### src/rtl/instancia_nbc.sv
// Three independent free-running up-counters (4/5/8 bits by default) sharing one clock and reset.
// Define INSTANCIA_NBC_SAT_EN to make each counter saturate at its maximum instead of wrapping.

module instancia_nbc_cnt #(
   parameter int unsigned N = 4
) (
   input  logic         clk,
   input  logic         reset,
   output logic [N-1:0] count
);

   localparam logic [N-1:0] CNT_MAX = '1;

   // Reset wins over increment, wrap and saturation on the same edge
   always_ff @(posedge clk) begin
      if (reset) begin
         count <= '0;
      end else begin
`ifdef INSTANCIA_NBC_SAT_EN
         if (count != CNT_MAX) begin
            count <= count + N'(1);
         end
`else
         count <= count + N'(1);
`endif
      end
   end

endmodule

module instancia_nbc #(
   parameter int unsigned WIDTH_A = 4,
   parameter int unsigned WIDTH_B = 5,
   parameter int unsigned WIDTH_C = 8
) (
   input  logic               clk,
   input  logic               reset,
   output logic [WIDTH_A-1:0] count4,
   output logic [WIDTH_B-1:0] count5,
   output logic [WIDTH_C-1:0] count8
);

   instancia_nbc_cnt #(.N(WIDTH_A)) u_cnt_a (
      .clk   (clk),
      .reset (reset),
      .count (count4)
   );

   instancia_nbc_cnt #(.N(WIDTH_B)) u_cnt_b (
      .clk   (clk),
      .reset (reset),
      .count (count5)
   );

   instancia_nbc_cnt #(.N(WIDTH_C)) u_cnt_c (
      .clk   (clk),
      .reset (reset),
      .count (count8)
   );

endmodule

### config.mk
export PLATFORM = ihp-sg13g2
export DESIGN_NAME = instancia_nbc
export DESIGN_NICKNAME = d
export VERILOG_FILES = /design/src/rtl/instancia_nbc.sv
export SDC_FILE = /design/constraint.sdc
export NUM_CORES = 1
export LEC_CHECK = 0
export ABC_CLOCK_PERIOD_IN_PS = 1000
export BUFFER_PORTS_ARGS = -buffer_cell sg13g2_buf_2
export CAP_MARGIN = 15
export CORE_AREA = 22 22 85 88
export DETAILED_ROUTE_END_ITERATION = 16
export DIE_AREA = 0 0 107 110
export HOLD_SLACK_MARGIN = 0.06
export SLEW_MARGIN = 20
export SYNTH_ARGS = -nofsm -noshare
export SYNTH_HDL_FRONTEND = slang
export SYNTH_SLANG_ARGS = --single-unit
### constraint.sdc
create_clock -name clk -period 1 [get_ports clk]
set_clock_uncertainty 0.05 [all_clocks]
set_input_delay 0.2 -clock clk [delete_from_list [all_inputs] [get_ports clk]]
set_output_delay 0.2 -clock clk [all_outputs]
set_load 0.01 [all_outputs]
==> out/qor_table.md, run 1 <==
| Item | This run | Unit |
| --- | --- | --- |
| Power per cell area | 785 | nW/um2 |
| Final critical delay including setup and external delays | 0.889 | ns |
| Data arrival time at the worst-slack endpoint | 0.90 | ns |
| Hold violation count in the final report | 0 | - |
| Clock buffer depth | 2 | - |
| Starting density of the core | 0.326 | - |
| Share of the synthesized area in the top cell type | 0.632 | - |
| Commonest non-fill, non-tap cells in the layout | sg13g2_buf_2 (23), sg13g2_dfrbpq_1 (17), sg13g2_tiehi (17), sg13g2_nor2_1 (14), sg13g2_xor2_1 (7) | - |
| Number of max-fanout violations in the final report | 0 | - |
| Worst slew pin tran | 0.144 | ns |
| Wirelength per Cell | 19.8 | um |
| Peak Freq | 1120 | MHz |
| Synthesized instance count | 66 | - |
| GR Overflow Total | 0 | - |
| Standard cell with the maximum stage delay on the critical path | sg13g2_dfrbpq_1 | - |
| CTS tree | built | - |
| Biggest fanout along the worst timing path | 7 | - |
| Boundary pin count | 19 | - |
| DR vias | 521 | - |
| DPL Wire Length | 1650 | um |
| Final core utilization | 0.410 | - |
| Seq. cell area | 833 | um2 |
| Fin Setup TNS | 0 | ns |
| Total number of yosys warnings | 1 | - |
| Start-to-end type of the worst setup path | flop to flop | - |
| TritonCTS Buffers | 5 | - |
| Clock latency at the later pin of the worst-skew pair | 0.19 | ns |
| Area contributors post-synth | sg13g2_dfrbpq_1 (63%), sg13g2_nor2_1 (7.7%), sg13g2_xor2_1 (7.7%) | - |
| Post-route insts no fill | 109 | - |
| H-tree Lvls | 2 | - |
| Max-capacitance violation count | 0 | - |
| IR Drop Worst-Case VDD | 1810 | uV |
| Clock root cell | sg13g2_buf_2 | - |
| Worst slack, placed | 0.129 | ns |
| Count of cell types in the netlist | 15 | - |
| Die W | 107 | um |
| Post-Synthesis Cell Area | 1320 | um2 |
| Count of buffers inserted at the top-level ports | 18 | - |
| Placeable core region | 4040 | um2 |
| Most common library cell in the layout ignoring fill and taps | sg13g2_buf_2 | - |
| Fraction of final layout cells with drive strength greater than 1 | 0.211 | - |
| Vias per cell | 4.78 | - |
| Static Leakage | 151 | nW |
| Final routed DRC violation total | 0 | - |
| Average cell area after synthesis | 20.0 | um2 |
| Tap cells | 0 | - |
| Cells along the critical path | nand4_1 -> buf_1 -> or3_1 -> a21oi_1 | - |
| Tightest Hold Check Type | input pin to flop | - |
| Post-layout worst setup margin | 0.111 | ns |
| Number of iterations in the first detailed-routing pass | 4 | - |
| Number of global-route vias before repair | 554 | - |
| Result of the run | finished clean | - |
| Peak per-stage delay on the critical path | 0.24 | ns |
| Number of pins exceeding their max-slew limit in the final report | 0 | - |
| Seq cells post-synth | 17 | - |
| Full die area | 11,800 | um2 |
| Slew HR | 0.942 | - |
| Data required time at the worst endpoint | 1.01 | ns |
| Std cell rows | 17 | - |
| Sequential element share of the synthesized area | 0.632 | - |
| Net count of the finished layout | 110 | - |
| Setup-violating endpoint count in the final report | 0 | - |
| Total power | 1.30 | mW |
| Global-route wire length before repair | 3480 | um |
| Setup repair after global routing missed its margin | no | - |
| Height of the chip | 110 | um |
| Clock Pin Slew Worst Setup and Hold Paths | 0.06 | ns |
| Fill cell total of the finished layout | 273 | - |
| Placed Cells | 101 | - |
| Multi-input logic area | 441 | um2 |
| Largest net degree at the start of global routing | 9 | - |
| Total routing resource utilization after global routing | 0.0295 | - |
| Cell taking the most area after synthesis | sg13g2_dfrbpq_1 | - |
| Remaining antenna violation count after routing | 0 | - |
| Routability congestion estimate from global placement | 0.453 | - |
| Final cycle utilization of the critical path | 0.889 | - |
| Hold bufs inserted after CTS | 0 | - |
| Total setup buffers inserted after CTS | 0 | - |
| Diode count | 0 | - |
| Initial antenna violation count | 0 | - |
| Category of the worst setup path capture point | flop | - |
| CTS sink count | 17 | - |
| 1st-iter DRT viols | 39 | - |
| Sum of routed wire length over all layers | 2160 | um |
| P&R area growth vs syn | 25.8 | % |
| Startpoint Class | flop | - |
| CTS-repair resized insts | 0 | - |
critical path, delay by kind of cell (launching register included):
family	cells	cell delay, ns
simple gates	2	0.27
flops	1	0.24
buf+inv	1	0.15
compound gates	1	0.07
logic make-up (layout without fill, tap and decap cells):
kind of cell / after synthesis / in the layout / synth area share
and+or+nand+nor: 27 / 27 / 0.172
DFF: 17 / 17 / 0.632
xor gates and xnor gates: 11 / 11 / 0.121
AOI/OAI and AO/OA: 6 / 6 / 0.0413
buffers and inverters: 4 / 31 / 0.0275
other: 1 / 17 / 0.00551
cell usage after synthesis:
| cell | instances |
|---|---|
| sg13g2_nand2_1 | 4 |
| sg13g2_o21ai_1 | 3 |
| sg13g2_nand3_1 | 4 |
| sg13g2_buf_1 | 1 |
| sg13g2_tiehi | 1 |
| sg13g2_xnor2_1 | 4 |
| sg13g2_nor2_1 | 14 |
| sg13g2_xor2_1 | 7 |
| sg13g2_buf_4 | 1 |
| sg13g2_inv_1 | 1 |
| sg13g2_nand4_1 | 2 |
| sg13g2_or3_1 | 3 |
| sg13g2_a21oi_1 | 3 |
| sg13g2_dfrbpq_1 | 17 |
| sg13g2_buf_2 | 1 |
where the power goes:
group          internal [mW]  switching, mW
Sequential             0.949         0.0197
Combinational         0.0321         0.0388
Clock                  0.108          0.152
Total                   1.09          0.211
layout make-up:
| cell class | count | area share |
|---|---|---|
| clock buffer | 5 | 0.0274 |
| clock inverter | 3 | 0.00986 |
| inverter | 1 | 0.00329 |
| multi-input combinational | 44 | 0.266 |
| sequential | 17 | 0.503 |
| tie | 17 | 0.0745 |
| timing repair buffer | 22 | 0.116 |
registers in the layout, summed over array words and instances (netlist names):
name           cells
u_cnt_c.count      8
u_cnt_b.count      5
u_cnt_a.count      4
layer usage:
layer,up-vias,part of all wire,wire length (um),track usage
Metal5,-,0,0,0
Metal2,217,0.61,1320,0.0805
Metal1,293,-,-,-
Metal4,0,0.018,39,0
Metal3,11,0.37,804,0.0417
per-stage QoR:
stage | instance area, um2 | hold WS, ns
after floorplan | 1430 | 0.259
after global placement | 1590 | 0.251
after detailed placement | 1590 | 0.262
final | 1660 | 0.0990
after global routing | 1660 | 0.0729
after CTS | 1660 | 0.0906
final timing paths:
check	start	endpoint	slack, ns	cells past startpoint
worst min-delay path	reset	u_cnt_b.count[4]$_SDFF_PP0_	0.1	2
worst min register to register	u_cnt_a.count[0]$_SDFF_PP0_	u_cnt_a.count[0]$_SDFF_PP0_	0.27	1
worst max-delay path	u_cnt_c.count[1]$_SDFF_PP0_	u_cnt_c.count[7]$_SDFF_PP0_	0.11	4
worst max register to register	u_cnt_c.count[1]$_SDFF_PP0_	u_cnt_c.count[7]$_SDFF_PP0_	0.11	4
No activity file was read; power rests on OpenSTA's default activity.
==> run 2: changes to the inputs <==
ABC_CLOCK_PERIOD_IN_PS = 800   (was 1000)
clock period = 0.8 ns   (was 1 ns; I/O delays follow)
==> out/qor_table.md, run 2 (synthesized netlist as in run 1, its figures left out) <==
| Item | This run | Unit |
| --- | --- | --- |
| Fill cell total of the finished layout | 254 | - |
| Count of buffers inserted at the top-level ports | 18 | - |
| Biggest fanout along the worst timing path | 7 | - |
| Placed Cells | 105 | - |
| DR vias | 497 | - |
| Number of max-fanout violations in the final report | 0 | - |
| Remaining antenna violation count after routing | 0 | - |
| Fraction of final layout cells with drive strength greater than 1 | 0.278 | - |
| Part of the power in combinational logic | 0.061 | - |
| Total routing resource utilization after global routing | 0.0276 | - |
| Slew HR | 0.955 | - |
| Clock power share | 0.198 | - |
| GR Overflow Total | 0 | - |
| Worst slew pin tran | 0.113 | ns |
| Sequential share of power | 0.742 | - |
| Start-to-end type of the worst setup path | flop to flop | - |
| Clock buffer depth | 2 | - |
| 1st-iter DRT viols | 19 | - |
| Post-layout worst setup margin | -0.0126 | ns |
| Internal power consumption | 1.37 | mW |
| TritonCTS Buffers | 5 | - |
| Height of the chip | 110 | um |
| Tightest Hold Check Type | input pin to flop | - |
| Boundary pin count | 19 | - |
| Placeable core region | 4040 | um2 |
| Number of global-route vias before repair | 527 | - |
| Post-route insts no fill | 115 | - |
| Setup repair after global routing missed its margin | yes | - |
| Largest regs | u_cnt_c.count x8, u_cnt_b.count x5, u_cnt_a.count x4 | - |
| Tap cells | 0 | - |
| Clock latency at the later pin of the worst-skew pair | 0.18 | ns |
| Hold violation count in the final report | 0 | - |
| Std cell rows | 17 | - |
| Sw Share | 0.159 | - |
| Flip-flop count of the largest register, all copies and words added | 8 | - |
| Metal2 track demand over resource | 0.0768 | - |
| Power per cell area | 942 | nW/um2 |
| Starting density of the core | 0.326 | - |
| Wirelength per Cell | 17.7 | um |
| Sum of routed wire length over all layers | 2030 | um |
| H-tree Lvls | 2 | - |
| Category of the worst setup path capture point | flop | - |
| P&R area growth vs syn | 31.5 | % |
| Final critical delay including setup and external delays | 0.813 | ns |
| Final cycle utilization of the critical path | 1.02 | - |
| Failing checks | setup timing | - |
| Multi-input logic area | 452 | um2 |
| DPL Wire Length | 1570 | um |
| Die W | 107 | um |
| Clock root cell | sg13g2_buf_2 | - |
| Switch Pwr | 0.260 | mW |
| Startpoint Class | flop | - |
| Number of iterations in the first detailed-routing pass | 4 | - |
| Max-capacitance violation count | 0 | - |
| Static Leakage | 151 | nW |
| Commonest non-fill, non-tap cells in the layout | sg13g2_buf_2 (27), sg13g2_tiehi (17), sg13g2_nor2_1 (14), sg13g2_dfrbpq_1 (14), sg13g2_xor2_1 (7) | - |
| Diode count | 0 | - |
| Clock Pin Slew Worst Setup and Hold Paths | 0.05 | ns |
| GR peak layer | Metal2 | - |
| Metal4 usage in global routing | 0 | - |
| Top register by number of flip-flops | u_cnt_c.count | - |
| Setup-violating endpoint count in the final report | 5 | - |
| Net count of the finished layout | 116 | - |
| CTS tree | built | - |
| Data required time at the worst endpoint | 0.82 | ns |
| Total power | 1.63 | mW |
| Most common library cell in the layout ignoring fill and taps | sg13g2_buf_2 | - |
| IR Drop Worst-Case VDD | 2520 | uV |
| Final routed DRC violation total | 0 | - |
| Routability congestion estimate from global placement | 0.464 | - |
| Largest net degree at the start of global routing | 9 | - |
| Result of the run | complete, but fails checks | - |
| Global-route wire length before repair | 3330 | um |
| CTS sink count | 17 | - |
| Seq. cell area | 838 | um2 |
| Peak Freq | 1230 | MHz |
| Vias per cell | 4.32 | - |
| Full die area | 11,800 | um2 |
| Initial antenna violation count | 0 | - |
| Metal3 Track Usage GR | 0.0379 | - |
| Number of pins exceeding their max-slew limit in the final report | 0 | - |
| Data arrival time at the worst-slack endpoint | 0.83 | ns |
run 2: power groups by stage:
stage          registers, mW  logic, mW  clock network (mW)
2_1_floorplan           1.24     0.0419                   0
3_3_place_gp            1.23     0.0998                   0
3_5_place_dp            1.23      0.101                   0
4_1_cts                 1.21      0.102               0.336
5_1_grt                 1.21      0.114               0.368
6_report                1.21     0.0991               0.322
run 2: worst paths after layout:
kind | from | endpoint | slack [ns] | cells past startpoint
min reg2reg | u_cnt_a.count[0]$_SDFF_PP0_ | u_cnt_a.count[0]$_SDFF_PP0_ | 0.27 | 1
max | u_cnt_c.count[1]$_SDFF_PP0_ | u_cnt_c.count[6]$_SDFF_PP0_ | -0.01 | 5
max reg2reg | u_cnt_c.count[1]$_SDFF_PP0_ | u_cnt_c.count[6]$_SDFF_PP0_ | -0.01 | 5
min | reset | u_cnt_b.count[0]$_SDFF_PP0_ | 0.17 | 3
run 2: critical path, cell delays in order (launching register included):
cell,delay [ns]
sg13g2_dfrbpq_2,0.19
sg13g2_nand4_1,0.11
sg13g2_buf_2,0.12
sg13g2_buf_1,0.07
sg13g2_o21ai_1,0.08
sg13g2_a21oi_1,0.07
run 2: metrics by stage:
stage | TNS, ns | setup WS [ns] | util | hold WS (ns) | instance area [um2]
after floorplan | 0 | 0.0136 | - | 0.233 | 1440
final | -0.0449 | -0.0126 | 0.429 | 0.170 | 1730
after global routing | -0.505 | -0.100 | 0.429 | 0.175 | 1730
after CTS | -0.0734 | -0.0188 | 0.427 | 0.173 | 1730
after detailed placement | -0.00123 | -0.00123 | 0.405 | 0.245 | 1630
after global placement | 0 | 0.0177 | 0.405 | 0.244 | 1630
run 2: per-layer routing:
metal,vias to the layer above,wire [um]
Metal1,307,-
Metal2,184,1200
Metal3,6,781
Metal4,0,44
Metal5,-,0
run 2: cell type report:
| type | instances | share of cell area |
|---|---|---|
| Inverter | 1 | 0.00314 |
| Tie cell | 17 | 0.0712 |
| Sequential cell | 17 | 0.484 |
| Timing Repair Buffer | 28 | 0.146 |
| Clock buffer | 5 | 0.0262 |
| Multi-Input combinational cell | 44 | 0.261 |
| Clock inverter | 3 | 0.00942 |
run 2: timing repair:
item | in CTS | in global routing
pin swaps | 2 | 0
setup endpoints to repair | 6 | 10
hold buffers | 1 | 0
setup buffers | 2 | 0
hold endpoints to repair | 1 | 0
resized for setup | 2 | 1
==> run 3: changes to the inputs <==
SYNTH_HIERARCHICAL = 1   (was default)
==> out/qor_table.md, run 3 <==
| Item | This run | Unit |
| --- | --- | --- |
| 1st-iter DRT viols | 20 | - |
| Slew HR | 0.927 | - |
| Sum of routed wire length over all layers | 2270 | um |
| Non-Filler Cell Area, Final | 1760 | um2 |
| Std cell rows | 17 | - |
| Total number of yosys warnings | 6 | - |
| Clock buffer depth | 2 | - |
| Cell taking the most area after synthesis | sg13g2_dfrbpq_1 | - |
| Setup repair after global routing missed its margin | yes | - |
| Startpoint Class | flop | - |
| Tightest Hold Check Type | input pin to flop | - |
| Remaining antenna violation count after routing | 0 | - |
| Sequential element share of the synthesized area | 0.633 | - |
| Area contributors post-synth | sg13g2_dfrbpq_1 (63%), sg13g2_nor2_1 (7.7%), sg13g2_xor2_1 (7.7%) | - |
| Setup crit start | u_cnt_c/count[0]$_SDFF_PP0_ | - |
| Cell depth of the worst flop-to-flop path | 4 | - |
| Top register by number of flip-flops | u_cnt_c/count | - |
| Starting density of the core | 0.326 | - |
| Static Leakage | 149 | nW |
| Most frequently used flop master after synthesis | sg13g2_dfrbpq_1 | - |
| Wirelength per Cell | 20.1 | um |
| Global-route wire length before repair | 3480 | um |
| DR vias | 535 | - |
| Number of iterations in the first detailed-routing pass | 4 | - |
| Mux cell area share after synthesis | 0 | - |
| Termination of the worst setup path | u_cnt_c/count[6]$_SDFF_PP0_ | - |
| Fin Setup TNS | -0.0917 | ns |
| Start-to-end type of the worst setup path | flop to flop | - |
| Clock Pin Slew Worst Setup and Hold Paths | 0.06 | ns |
| Worst slack, placed | -0.0157 | ns |
| Most common library cell in the layout ignoring fill and taps | sg13g2_buf_2 | - |
| Boundary pin count | 19 | - |
| IR Drop Worst-Case VDD | 5440 | uV |
| Peak Freq | 1190 | MHz |
| Worst reg2reg path endpoint | u_cnt_c/count[6]$_SDFF_PP0_ | - |
| Parity-gate share of the synthesized area counting xor and xnor cells | 0.121 | - |
| Count of buffers inserted at the top-level ports | 18 | - |
| Tap cells | 0 | - |
| P&R area growth vs syn | 33.7 | % |
| Number of max-fanout violations in the final report | 0 | - |
| GR Overflow Total | 0 | - |
| Final cycle utilization of the critical path | 1.05 | - |
| Placed cell areas | 1640 | um2 |
| Clock latency at the later pin of the worst-skew pair | 0.19 | ns |
| Metal3 Wirelength | 991 | um |
| CTS sink count | 17 | - |
| Power per cell area | 944 | nW/um2 |
| Total routing resource utilization after global routing | 0.0291 | - |
| Data arrival time at the worst-slack endpoint | 0.85 | ns |
| H-tree Lvls | 2 | - |
| Flip-flop count of the largest register, all copies and words added | 8 | - |
| Fraction of final layout cells with drive strength greater than 1 | 0.310 | - |
| Simple logic cell fraction of the synthesized area | 0.172 | - |
| Synthesized instance count | 66 | - |
| Routed wire length on Metal4 | 0 | um |
| Max-capacitance violation count | 0 | - |
| Seq cells post-synth | 17 | - |
| Result of the run | complete, but fails checks | - |
| Placeable core region | 4040 | um2 |
| Initial antenna violation count | 0 | - |
| Count of cell types in the netlist | 13 | - |
| Post-route insts no fill | 113 | - |
| Post-Synthesis Cell Area | 1320 | um2 |
| Data required time at the worst endpoint | 0.81 | ns |
| Full die area | 11,800 | um2 |
| Net count of the finished layout | 114 | - |
| CTS tree | built | - |
| Number of global-route vias before repair | 566 | - |
| Failing checks | setup timing | - |
| Fraction of the mapped netlist area in compound gates | 0.0414 | - |
| Final core utilization | 0.435 | - |
| Biggest fanout along the worst timing path | 7 | - |
| Number of pins exceeding their max-slew limit in the final report | 0 | - |
| Routed length on Metal2 | 1280 | um |
| Largest regs | u_cnt_c/count x8, u_cnt_b/count x5, u_cnt_a/count x4 | - |
| Worst slew pin tran | 0.182 | ns |
| Most frequent cell after synthesis | sg13g2_dfrbpq_1 | - |
| Main combinational cell family by area after synthesis | simple AND/OR/NAND/NOR gates | - |
| Average cell area after synthesis | 19.9 | um2 |
| TritonCTS Buffers | 5 | - |
| Diode count | 0 | - |
| Clock root cell | sg13g2_buf_2 | - |
| Commonest cells post-synth | sg13g2_dfrbpq_1 (17), sg13g2_nor2_1 (14), sg13g2_xor2_1 (7) | - |
| Share of the synthesized area in the top cell type | 0.633 | - |
| R2R setup slack | -0.04 | ns |
| Routability congestion estimate from global placement | 0.487 | - |
| DPL Wire Length | 1660 | um |
| Vias per cell | 4.73 | - |
| Height of the chip | 110 | um |
| Category of the worst setup path capture point | flop | - |
| Post-layout worst setup margin | -0.0401 | ns |
| Hold violation count in the final report | 0 | - |
| Placed Cells | 105 | - |
| Launching point of the worst reg2reg path | u_cnt_c/count[0]$_SDFF_PP0_ | - |
| Die W | 107 | um |
| Final routed DRC violation total | 0 | - |
| Commonest non-fill, non-tap cells in the layout | sg13g2_buf_2 (25), sg13g2_tiehi (17), sg13g2_nor2_1 (14), sg13g2_dfrbpq_1 (12), sg13g2_xor2_1 (7) | - |
| Largest net degree at the start of global routing | 9 | - |
| Final critical delay including setup and external delays | 0.840 | ns |
| Setup-violating endpoint count in the final report | 3 | - |
[run 3: area by class of cell]
class / instances / area [um2]
fillers: 260 / 2280
flip-flops and latches: 17 / 842
multi-input cells: 44 / 452
repair buffers: 26 / 274
tie cells: 17 / 123
clock buffers: 5 / 45.4
clock inverters: 3 / 16.3
inverters: 1 / 5.44
[run 3: how the worst min path moves through the flow]
stage	startpoint	slack, ns	to	cells past startpoint
global placement	reset	0.24	u_cnt_a/count[0]$_SDFF_PP0_	2
finish	reset	0.18	u_cnt_a/count[2]$_SDFF_PP0_	3
floorplan	reset	0.16	u_cnt_c/count[5]$_SDFF_PP0_	1
CTS	reset	0.17	u_cnt_a/count[1]$_SDFF_PP0_	3
global route	reset	0.17	u_cnt_a/count[3]$_SDFF_PP0_	3
detailed placement	reset	0.25	u_cnt_a/count[0]$_SDFF_PP0_	2
[run 3: stage by stage]
stage          hold WS (ns)  total power, mW
4_1_cts               0.174             1.66
3_5_place_dp          0.246             1.33
6_report              0.176             1.66
3_3_place_gp          0.239             1.33
2_1_floorplan         0.163             1.27
5_1_grt               0.173             1.73
[run 3: kinds of logic (layout without fill, tap and decap cells)]
family          Yosys count  in the layout
compound gates            6              6
other cells               3             17
flops                    17             17
simple gates             27             27
xor+xnor                 11             11
buf+inv                   2             35
[run 3: layer usage]
layer | part of all wire | vias up | GRT usage
Metal3 | 0.44 | 0 | 0.0465
Metal2 | 0.56 | 231 | 0.0727
Metal4 | 0 | 0 | 0
Metal5 | 0 | - | 0
Metal1 | - | 304 | -
[run 3: where the power goes]
| group | total [mW] | switching (mW) | internal [mW] |
|---|---|---|---|
| Clock | 0.330 | 0.195 | 0.135 |
| Combinational | 0.116 | 0.0567 | 0.0593 |
| Sequential | 1.21 | 0.0215 | 1.19 |
[run 3: worst max-delay path, cell delays in order (launching register included)]
cell and delay, ns:
sg13g2_dfrbpq_2 0.20, sg13g2_nand4_1 0.12, sg13g2_buf_4 0.12, sg13g2_or3_1 0.15
sg13g2_a21oi_2 0.07
[run 3: timing repair]
action	in CTS	in global routing
pin swaps	1	3
hold buffers	1	0
resized for setup	3	6
setup buffers	0	0
endpoints found under the setup margin	6	9
hold endpoints to repair	1	0
